$ cat src/rtl/labcontrol_pkg.sv
// Shared LabControl bus definitions: field widths, DIOD bit map, FSM state encoding
// and the packing helper used by the bus masters and receivers.
package labcontrol_pkg;

    localparam int unsigned LC_DATA_WIDTH = 16;
    localparam int unsigned LC_ADDR_WIDTH = 8;
    localparam int unsigned LC_SBUS_WIDTH = 3;
    localparam int unsigned LC_RESV_WIDTH = 3;
    localparam int unsigned LC_BUS_WIDTH  = 32;

    // Bit positions inside DIOD
    localparam int unsigned LC_STROBE_BIT = 0;
    localparam int unsigned LC_DIR_BIT    = 1;
    localparam int unsigned LC_SBUS_LSB   = 2;
    localparam int unsigned LC_RESV_LSB   = 5;

    typedef enum logic [1:0] {
        LC_ST_IDLE   = 2'd0,
        LC_ST_SETUP  = 2'd1,
        LC_ST_STROBE = 2'd2,
        LC_ST_HOLD   = 2'd3
    } lc_state_t;

    // Full 32-bit bus image; field order maps directly onto {DIOA, DIOB, DIOC, DIOD}
    typedef struct packed {
        logic [LC_DATA_WIDTH-1:0] data;
        logic [LC_ADDR_WIDTH-1:0] addr;
        logic [LC_RESV_WIDTH-1:0] resv;
        logic [LC_SBUS_WIDTH-1:0] sbus;
        logic                     dir;
        logic                     strobe;
    } lc_bus_t;

    function automatic lc_bus_t lc_pack(
        input logic [LC_DATA_WIDTH-1:0] data,
        input logic [LC_ADDR_WIDTH-1:0] addr,
        input logic [LC_SBUS_WIDTH-1:0] sbus,
        input logic                     dir,
        input logic                     strobe
    );
        lc_bus_t b;
        b.data   = data;
        b.addr   = addr;
        b.resv   = '0;
        b.sbus   = sbus;
        b.dir    = dir;
        b.strobe = strobe;
        return b;
    endfunction

endpackage

$ cat src/rtl/axis_labcontrol_master.sv
// LabControl bus master: turns each AXI-Stream command word into a timed
// setup / strobe / hold write cycle on the DIOA..DIOD bus.
module axis_labcontrol_master
    import labcontrol_pkg::lc_state_t, labcontrol_pkg::lc_bus_t, labcontrol_pkg::lc_pack,
           labcontrol_pkg::LC_ST_IDLE, labcontrol_pkg::LC_ST_SETUP,
           labcontrol_pkg::LC_ST_STROBE, labcontrol_pkg::LC_ST_HOLD;
#(
    parameter int unsigned AXIS_DATA_WIDTH = 32,
    parameter int unsigned LC_DATA_WIDTH   = 16,
    parameter int unsigned LC_ADDR_WIDTH   = 8,
    parameter int unsigned SETUP_CYCLES    = 2,
    parameter int unsigned STROBE_CYCLES   = 10,
    parameter int unsigned HOLD_CYCLES     = 2
) (
    input  logic                       s_axis_aclk,
    input  logic                       s_axis_aresetn,
    input  logic [AXIS_DATA_WIDTH-1:0] s_axis_tdata,
    input  logic                       s_axis_tvalid,
    output logic                       s_axis_tready,
    output logic                       busy,
    output logic [7:0]                 DIOA,
    output logic [7:0]                 DIOB,
    output logic [7:0]                 DIOC,
    output logic [7:0]                 DIOD
);

    localparam int unsigned CMD_WIDTH  = 27;
    localparam int unsigned SBUS_LSB   = LC_DATA_WIDTH + LC_ADDR_WIDTH;
    localparam int unsigned CNT_WIDTH  = 8;

    localparam logic [CNT_WIDTH-1:0] SETUP_LOAD  = CNT_WIDTH'(SETUP_CYCLES - 1);
    localparam logic [CNT_WIDTH-1:0] STROBE_LOAD = CNT_WIDTH'(STROBE_CYCLES - 1);
    localparam logic [CNT_WIDTH-1:0] HOLD_LOAD   = CNT_WIDTH'(HOLD_CYCLES - 1);

    lc_state_t            state, state_next;
    logic [CNT_WIDTH-1:0] cnt, cnt_next;
    lc_bus_t              bus, bus_next;
    logic                 ready_q;
    logic                 busy_q;
    logic                 accept_c;

    // Bits above the subbus field carry no meaning for this bus
    generate
        if (AXIS_DATA_WIDTH > CMD_WIDTH) begin : g_unused_tdata
            logic unused_tdata;
            assign unused_tdata = ^s_axis_tdata[AXIS_DATA_WIDTH-1:CMD_WIDTH];
        end
    endgenerate

    assign accept_c = s_axis_tvalid && ready_q;

    // Next-state, phase counter and bus image
    always_comb begin
        state_next = state;
        cnt_next   = cnt;
        bus_next   = bus;
        case (state)
            LC_ST_IDLE: begin
                if (accept_c) begin
                    state_next = LC_ST_SETUP;
                    cnt_next   = SETUP_LOAD;
                    bus_next   = lc_pack(s_axis_tdata[LC_DATA_WIDTH-1:0],
                                         s_axis_tdata[LC_DATA_WIDTH +: LC_ADDR_WIDTH],
                                         s_axis_tdata[SBUS_LSB +: 3],
                                         1'b1, 1'b0);
                end
            end
            LC_ST_SETUP: begin
                if (cnt == '0) begin
                    state_next      = LC_ST_STROBE;
                    cnt_next        = STROBE_LOAD;
                    bus_next.strobe = 1'b1;
                end else begin
                    cnt_next = cnt - CNT_WIDTH'(1);
                end
            end
            LC_ST_STROBE: begin
                if (cnt == '0) begin
                    state_next      = LC_ST_HOLD;
                    cnt_next        = HOLD_LOAD;
                    bus_next.strobe = 1'b0;
                end else begin
                    cnt_next = cnt - CNT_WIDTH'(1);
                end
            end
            LC_ST_HOLD: begin
                if (cnt == '0) begin
                    state_next = LC_ST_IDLE;
                end else begin
                    cnt_next = cnt - CNT_WIDTH'(1);
                end
            end
            default: begin
                state_next = LC_ST_IDLE;
                cnt_next   = '0;
            end
        endcase
    end

    // Ready/busy are registered copies of the state decode; ready stays low while in reset
    always_ff @(posedge s_axis_aclk) begin
        if (!s_axis_aresetn) begin
            state   <= LC_ST_IDLE;
            cnt     <= '0;
            bus     <= '0;
            ready_q <= 1'b0;
            busy_q  <= 1'b0;
        end else begin
            state   <= state_next;
            cnt     <= cnt_next;
            bus     <= bus_next;
            ready_q <= (state_next == LC_ST_IDLE);
            busy_q  <= (state_next != LC_ST_IDLE);
        end
    end

    assign s_axis_tready = ready_q;
    assign busy          = busy_q;
    assign DIOA          = bus.data[15:8];
    assign DIOB          = bus.data[7:0];
    assign DIOC          = bus.addr;
    assign DIOD          = {bus.resv, bus.sbus, bus.dir, bus.strobe};

endmodule

$ cat config.mk
export PLATFORM = ihp-sg13g2
export DESIGN_NAME = axis_labcontrol_master
export DESIGN_NICKNAME = d
export VERILOG_FILES = /design/src/rtl/labcontrol_pkg.sv /design/src/rtl/axis_labcontrol_master.sv
export SDC_FILE = /design/constraint.sdc
export NUM_CORES = 1
export LEC_CHECK = 0
export BUFFER_PORTS_ARGS = -buffer_cell sg13g2_buf_2
export CAP_MARGIN = 20
export CORE_MARGIN = 20
export CORE_UTILIZATION = 40
export DETAILED_ROUTE_END_ITERATION = 7
export HOLD_SLACK_MARGIN = 0.1
export PLACE_DENSITY_LB_ADDON = 0.08
export SLEW_MARGIN = 20
export SYNTH_ARGS = -nofsm -noshare
export SYNTH_HDL_FRONTEND = slang
export SYNTH_SLANG_ARGS = --single-unit
$ cat constraint.sdc
create_clock -name s_axis_aclk -period 1.2 [get_ports s_axis_aclk]
set_clock_uncertainty 0.1 [all_clocks]
set_input_delay 0.3 -clock s_axis_aclk [delete_from_list [all_inputs] [get_ports s_axis_aclk]]
set_output_delay 0.3 -clock s_axis_aclk [all_outputs]
set_load 0.01 [all_outputs]
==> summary.txt, run 1 <==
routed len/inst: 20.5 um
Final #Nets: 368
Startpoint Class: flop
Worst-path clk slew: 0.04 ns
crit path kind: reg -> reg
Root Buffer: buf_4
n_taps: 0
Clock Latency Late Sink: 0.23 ns
fin crit share: 92.6%
core area: 0.00801 mm^2
P_leak: 229 nW
Cell Area, Synth: 0.00343 mm^2
non-filler cells, final: 338
Seq. cell area: 0.00201 mm^2
Cell Chain, Critical Path: nor4_2 -> nand4_1 -> a21oi_2 -> a21o_1
Post-synth top flop: dfrbpq_1
DP Area: 0.00445 mm^2
Worst Setup End Kind: flop
R2R setup slack: 0.09 ns
final hold vios: 0
io pins: 69
synth warn: 1
maximum fanout along the worst path: 4
CTS Sinks: 41
Max Cap Viol: 0
Initial Utilization: 42.8%
CP startpoint: cnt[2]
Final setup viols: 0
final instance area: 0.00463 mm^2
cell with the most instances after synthesis: nand2_1
DP Worst Slack: -0.0257 ns
total number of vias: 1,634
remaining antenna violation count after routing: 0
P&R area growth vs syn: 35.0%
IR drop worst, VDD: 9770 uV
CTS tree: built
final setup TNS: 0 ns
first-pass GRT wire length: 10.8 mm
H-Tree Depth: 3
Filler cells: 465
chip width: 133 um
GP Congestion: 0.511
status: completed
Yosys reg bits: 41
Finished Core Util: 57.8%
routed vias/inst: 4.83
Die Y: 133 um
Pwr per Cell Area: 962 mW/mm^2
r2r endpoint: cnt[6]
Min-Delay Path Class: in -> reg
n_diodes: 0
Synth Instances: 204
Slew Limit Fails: 0
max-fanout violation count: 0
CTS Buf Count: 9
dpl cells: 320
WHS: 0.138 ns
synthesized area per cell: 16.8 um^2
slowest CP cell: nand4_1
worst stage delay on the critical path: 0.23 ns
worst path required time: 1.21 ns
vias in the first global route: 1,709
drt first pass iters: 4
Worst-Margin Slew: 0.217 ns
crit path to: cnt[6]
Final min period: 1.11 ns
sequential fraction of the synthesis area: 58.5%
leading area contributor after synthesis: dfrbpq_1
largest net degree at the start of global routing: 9
worst r2r src: cnt[2]
die area: 0.0176 mm^2
CP arrival: 1.12 ns
Total GRT Usage: 5.71%
DRT iter0 DRCs: 65
final wirelength: 6.93 mm
Synth area leaders: dfrbpq_1 (59%), nand2_1 (13%), a21oi_1 (9.5%)
CTS Buffer Depth: 2
post-route setup slack: 0.0887 ns
Buffers on Ports: 60
initial antenna violation count: 0
Slew headroom: 91.3%
share of cells above drive strength 1: 25.7%
Fmax: 900 MHz
DRC viols: 0
multi-input logic area: 0.00129 mm^2
Tot Pwr: 4.46 mW
R2R depth: 4
number of distinct library cells after synthesis: 28
cell row count: 23
Synth top area share: 58.5%
most common library cells after synthesis: nand2_1 (60), dfrbpq_1 (41), a21oi_1 (36)
total grt overflow: 0
hold depth: 3
final HPWL from detailed placement: 5.51 mm
layer usage:
layer   wire (um)  GRT usage, %  vias to the layer above
Metal1          -             -                      934
Metal2       3840          14.6                      685
Metal3       3010          8.97                       15
Metal4         82             0                        0
Metal5          0             0                        -
layout by cell type (no fill, tap or decap), drive strengths merged:
master and count:
buf 98, nand2 60, dfrbpq 41, tiehi 41, a21oi 37, inv 11
o21ai 7, nand3 5, nor2 5, or2 5, a21o 4, nand4 3
tielo 3, nor4 3, or3 3, and2 2, and3 2, nand3b 2
nand2b 2, or4 1, xnor2 1, nor3 1, nor2b 1
final cells by class:
cell class                      count  share of cell area [%]
Multi-Input combinational cell    144                    27.8
Clock inverter                      7                   0.822
Sequential cell                    41                    43.3
Tie cell                           44                    6.89
Inverter                            4                   0.470
Clock buffer                        9                    2.82
Timing Repair Buffer               89                    17.8
worst min-delay path by stage:
stage                     start  endpoint  slack, ns
2_1_floorplan            cnt[7]    cnt[7]       0.17
3_3_place_gp            DIOB[3]   DIOB[3]       0.18
3_5_place_dp            DIOA[0]   DIOA[0]       0.19
4_1_cts         s_axis_tdata[6]   DIOB[6]       0.12
5_1_grt        s_axis_tdata[15]   DIOA[7]       0.12
6_report        s_axis_tdata[8]   DIOA[0]       0.14
cell families (layout without fill, tap and decap cells):
kind of cell / count (synthesis) / after routing / synth area share [%]
other: 2 / 44 / 0.423
AOI/OAI and AO/OA: 48 / 48 / 13.3
buffers and inverters: 17 / 109 / 3.59
and+or+nand+nor: 95 / 95 / 23.8
xor gates and xnor gates: 1 / 1 / 0.423
DFF: 41 / 41 / 58.5
report_power, final:
part	switching [mW]	total, mW	internal [mW]
registers	0.140	2.43	2.29
logic	0.739	1.42	0.678
clock network	0.316	0.608	0.293
total	1.19	4.46	3.26
state kept, by name, summed over array words and instances, names as in the netlist:
register	count
DIOA	8
DIOB	8
DIOC	8
DIOD	5
busy	1
cnt	8
s_axis_tready	1
state	2
what timing repair did:
item,CTS,global route
resized for setup,0,2
hold buffers,0,0
setup endpoints to repair,0,27
setup buffers,0,2
critical path, delay by kind of cell (launching register included):
family	cells	cell delay (ns)
compound gates	2	0.28
flops	1	0.21
simple gates	2	0.41
Power figures use the tool's default switching activity.
==> inputs of run 2 (changes only) <==
- REMOVE_ABC_BUFFERS: not set -> 1
==> run 2 against run 1 <==
Net effect:
- routed wire length is 3.0% lower
- sequential share of layout area is 0.20 points higher
- clock power is 0.8% higher
- die area stayed put
- register-to-register slack better by 0.03 ns
- core utilization is 0.27 points lower
- cell count is 0.30% lower
- cell area is 0.47% lower
- clock-buffer cell count stayed put
- hold slack worse by 0.0021 ns
- fmax is 3.2% higher
- first-iteration DRC count is 12% lower
- critical path type unchanged
- largest power group unchanged
- highest routed layer is now Metal5
==> summary.txt, run 2 (synthesized netlist as in run 1, its figures left out) <==
n_diodes: 0
final hold vios: 0
worst path required time: 1.21 ns
Final #Nets: 367
CP arrival: 1.09 ns
H-Tree Depth: 3
largest net degree at the start of global routing: 9
core area: 0.00801 mm^2
Min-Delay Path Class: in -> reg
crit path kind: reg -> reg
Hold Path End: DIOB[1]
max-fanout violation count: 0
min-delay src: s_axis_tdata[1]
Die Y: 133 um
Worst Setup End Kind: flop
final HPWL from detailed placement: 5.38 mm
die area: 0.0176 mm^2
initial antenna violation count: 0
DP Worst Slack: -0.0109 ns
Root Buffer: buf_4
Slew Limit Fails: 0
hold depth: 3
GP Congestion: 0.511
maximum fanout along the worst path: 8
Fmax: 929 MHz
worst r2r src: state[1]
final wirelength: 6.72 mm
io pins: 69
post-route setup slack: 0.123 ns
R2R depth: 5
CTS Sinks: 41
total grt overflow: 0
non-filler cells, final: 337
first-pass GRT wire length: 10.6 mm
DRT iter0 DRCs: 57
Tot Pwr: 4.43 mW
P_leak: 228 nW
Buffers on Ports: 60
WHS: 0.136 ns
IR drop worst, VDD: 7360 uV
Total GRT Usage: 5.49%
DRC viols: 0
Slew headroom: 92.2%
Clock Latency Late Sink: 0.22 ns
CTS tree: built
dpl cells: 320
Worst-Margin Slew: 0.196 ns
CTS Buffer Depth: 2
highest-count cells in the layout ignoring fill and taps: buf_2 (64), nand2_1 (60), dfrbpq_1 (41), tiehi (41), a21oi_1 (36)
routed len/inst: 20.0 um
CTS Buf Count: 9
total number of vias: 1,636
commonest non-fill, non-tap cell in the layout: buf_2
Worst-path clk slew: 0.05 ns
Finished Core Util: 57.6%
Pwr per Cell Area: 961 mW/mm^2
P&R area growth vs syn: 34.4%
Initial Utilization: 42.8%
fin crit share: 89.7%
Final min period: 1.08 ns
final instance area: 0.00461 mm^2
routed vias/inst: 4.85
vias in the first global route: 1,736
cell row count: 23
chip width: 133 um
drt first pass iters: 4
Max Cap Viol: 0
remaining antenna violation count after routing: 0
DP Area: 0.00443 mm^2
n_taps: 0
status: completed
share of cells above drive strength 1: 25.2%
Startpoint Class: flop
R2R setup slack: 0.12 ns
Final setup viols: 0
r2r endpoint: DIOA[0]
final setup TNS: 0 ns
RSZ-0062 raised after global routing: no
-- run 2: cell types whose count changed in the layout (fill, tap and decap cells not counted), sizes merged --
cell / delta
buf: -1
-- run 2: worst max-delay path, stage by stage (launching register included) --
cell	delay (ns)
dfrbpq_1	0.22
or2_2	0.19
or2_2	0.20
buf_1	0.14
nand2_1	0.06
a21oi_1	0.06
-- run 2: worst max-delay path by stage --
stage | to | cells after the start | slack (ns) | from
finish | DIOA[0] | 5 | 0.12 | state[1]
global route | DIOA[0] | 5 | 0.04 | state[1]
CTS | DIOB[6] | 5 | 0.05 | state[1]
detailed placement | DIOB[6] | 6 | -0.01 | s_axis_tvalid
global placement | DIOB[4] | 6 | 0.01 | s_axis_tvalid
floorplan | DIOD[0] | 4 | 0.02 | state[1]
-- run 2: power breakdown --
part | internal (mW) | switching, mW
combinational | 0.658 | 0.735
sequential | 2.29 | 0.135
clock | 0.293 | 0.320
total | 3.24 | 1.19
-- run 2: final cells by class --
class                           count  area, um^2
Multi-Input combinational cell    144        1290
Timing Repair Buffer               88         804
Fill cell                         471        3400
Sequential cell                    41        2010
Clock inverter                      7        38.1
Tie cell                           44         319
Clock buffer                        9         131
Inverter                            4        21.8
-- run 2: what timing repair did --
| item | CTS | global route |
|---|---|---|
| hold buffers | 0 | 0 |
| setup buffers | 0 | 1 |
| setup endpoints to repair | 3 | 11 |
| pin swaps | 0 | 2 |
| resized for setup | 1 | 2 |
-- run 2: metal layers --
| layer | routed length (um) | GRT usage (%) | share of wire, % |
|---|---|---|---|
| Metal5 | 5 | 0 | 0.074 |
| Metal4 | 47 | 0 | 0.70 |
| Metal3 | 2960 | 8.71 | 44 |
| Metal2 | 3710 | 13.9 | 55 |
==> inputs of run 3 (changes only) <==
- clock period: 1.2 -> 1 ns (I/O delays scaled with it)
==> run 3 against run 2 <==
Net effect:
- the flow now finishes with violations (negative setup slack)
- clock-buffer cell count unchanged
- non-clock buffer count is 43 higher
- fmax is 2.5% lower
- power is 34% higher
- via count is 10% higher
- sequential power up 20%
- clock power increased by 21%
- core utilization increased by 12 points
- sequential cell count did not move
- routed wire length rose by 19%
- critical path depth unchanged
- first-iteration DRC count increased by 1.8%
- critical path type unchanged
- largest cell class unchanged
==> summary.txt, run 3 (synthesized netlist as in run 1, its figures left out) <==
first-pass GRT wire length: 11.8 mm
n_taps: 0
Buffers on Ports: 60
R2R setup slack: -0.10 ns
non-filler cells, final: 380
Final setup viols: 8
r2r endpoint: cnt[6]
Total GRT Usage: 6.07%
max-fanout violation count: 0
Cell Chain, Critical Path: buf_8 -> or4_2 -> o21ai_1 -> a21oi_2 -> a21o_1
post-route setup slack: -0.104 ns
CTS tree: built
dpl cells: 332
Root Buffer: buf_4
GP Congestion: 0.512
n_diodes: 0
CTS Sinks: 41
Pwr per Cell Area: 1070 mW/mm^2
final hold vios: 0
P_leak: 189 nW
initial antenna violation count: 0
cell row count: 23
P&R area growth vs syn: 62.5%
routed len/inst: 21.0 um
crit path kind: reg -> reg
R2R depth: 5
worst r2r src: cnt[3]
total grt overflow: 0
H-Tree Depth: 3
highest-count cells in the layout ignoring fill and taps: buf_2 (68), tiehi (41), nand2_1 (38)
status: finished, violations left
Filler cells: 413
Metal4 wire length: 75 um
DRT iter0 DRCs: 58
maximum fanout along the worst path: 6
CTS Buf Count: 9
vias in the first global route: 1,860
commonest non-fill, non-tap cell in the layout: buf_2
CP arrival: 1.12 ns
Fmax: 906 MHz
largest net degree at the start of global routing: 9
RSZ-0062 raised after global routing: yes
Hold Path End: DIOA[7]
core area: 0.00801 mm^2
DRC viols: 0
Final min period: 1.10 ns
final instance area: 0.00558 mm^2
worst path required time: 1.02 ns
chip width: 133 um
Startpoint Class: flop
final wirelength: 7.99 mm
Max Cap Viol: 0
Slew headroom: 93.5%
Die Y: 133 um
Initial Utilization: 42.8%
Final #Nets: 410
WL Metal2: 4.64 mm
total number of vias: 1,805
min-delay src: DIOA[7]
Slew Limit Fails: 0
failing checks: negative setup slack
Worst Setup End Kind: flop
drt first pass iters: 4
share of cells above drive strength 1: 39.5%
Clock Latency Late Sink: 0.23 ns
final HPWL from detailed placement: 5.63 mm
Worst-path clk slew: 0.04 ns
worst stage delay on the critical path: 0.27 ns
slowest CP cell: or4_2
Worst-Margin Slew: 0.162 ns
remaining antenna violation count after routing: 0
WL Metal3: 3.28 mm
top layer in use: Metal4
CTS Buffer Depth: 2
Min-Delay Path Class: reg -> reg
die area: 0.0176 mm^2
io pins: 69
IR drop worst, VDD: 9280 uV
Finished Core Util: 69.6%
fin crit share: 110%
routed vias/inst: 4.75
hold depth: 2
DP Area: 0.00460 mm^2
run 3: cell types whose count changed in the layout (fill, tap and decap cells not counted), moves of 4 or more:
cell           previous run  this run
a21oi_1                  36        15
a21oi_2                   1        22
buf_2                    64        68
buf_8                     3        14
dfrbpq_1                 41        36
dfrbpq_2                  0         5
dlygate4sd3_1             0        27
nand2_1                  60        38
nand2_2                   0        22
run 3: final cells by class:
cell class              count  area (um^2)  share of cell area (%)
multi-input cells         144         1500                    26.9
clock inverters             7         38.1                   0.683
clock buffers               9          131                    2.34
inverters                   4         21.8                   0.390
flip-flops and latches     41         2020                    36.2
tie cells                  44          319                    5.73
repair buffers            131         1550                    27.7
run 3: worst max-delay path by stage:
stage               startpoint       to  slack, ns  cells after the start
floorplan             state[1]  DIOD[0]      -0.18                      4
global placement        cnt[0]   cnt[1]      -0.08                      5
detailed placement      cnt[2]   cnt[6]      -0.09                      5
CTS                     cnt[3]   cnt[6]      -0.09                      5
global route            cnt[0]   cnt[7]      -0.15                      5
finish                  cnt[3]   cnt[6]      -0.10                      5
run 3: metal layers:
metal | GRT usage [%] | vias up
Metal1 | - | 1019
Metal2 | 16.4 | 768
Metal3 | 8.85 | 18
Metal4 | 0 | 0
Metal5 | 0 | -
run 3: repair_timing:
action,4_1_cts,5_1_grt
pin swaps,9,41
gates resized for setup,9,57
hold endpoints to repair,27,0
gates cloned,0,0
hold buffers,27,0
setup buffers,2,4
setup endpoints to repair,14,38
run 3: metrics by stage:
stage               power, mW  hold slack [ns]  setup TNS, ns  setup WS [ns]
finish                   5.95            0.192         -0.318         -0.104
detailed placement       4.77            0.185          -2.25        -0.0920
CTS                      5.67            0.197         -0.327        -0.0903
global route             6.27            0.208          -1.63         -0.152
global placement         4.75            0.179          -1.85        -0.0807
floorplan                3.94            0.166          -4.57         -0.178
run 3: critical path: cells and delay by family (launching register included):
| kind | cells | cell delay, ns |
|---|---|---|
| DFF | 1 | 0.20 |
| and+or+nand+nor | 1 | 0.27 |
| AOI/OAI and AO/OA | 3 | 0.34 |
| buffers and inverters | 1 | 0.08 |
run 3: power breakdown:
part	switching [mW]	internal [mW]
sequential	0.150	2.77
clock	0.387	0.351
combinational	1.10	1.19
total	1.64	4.31
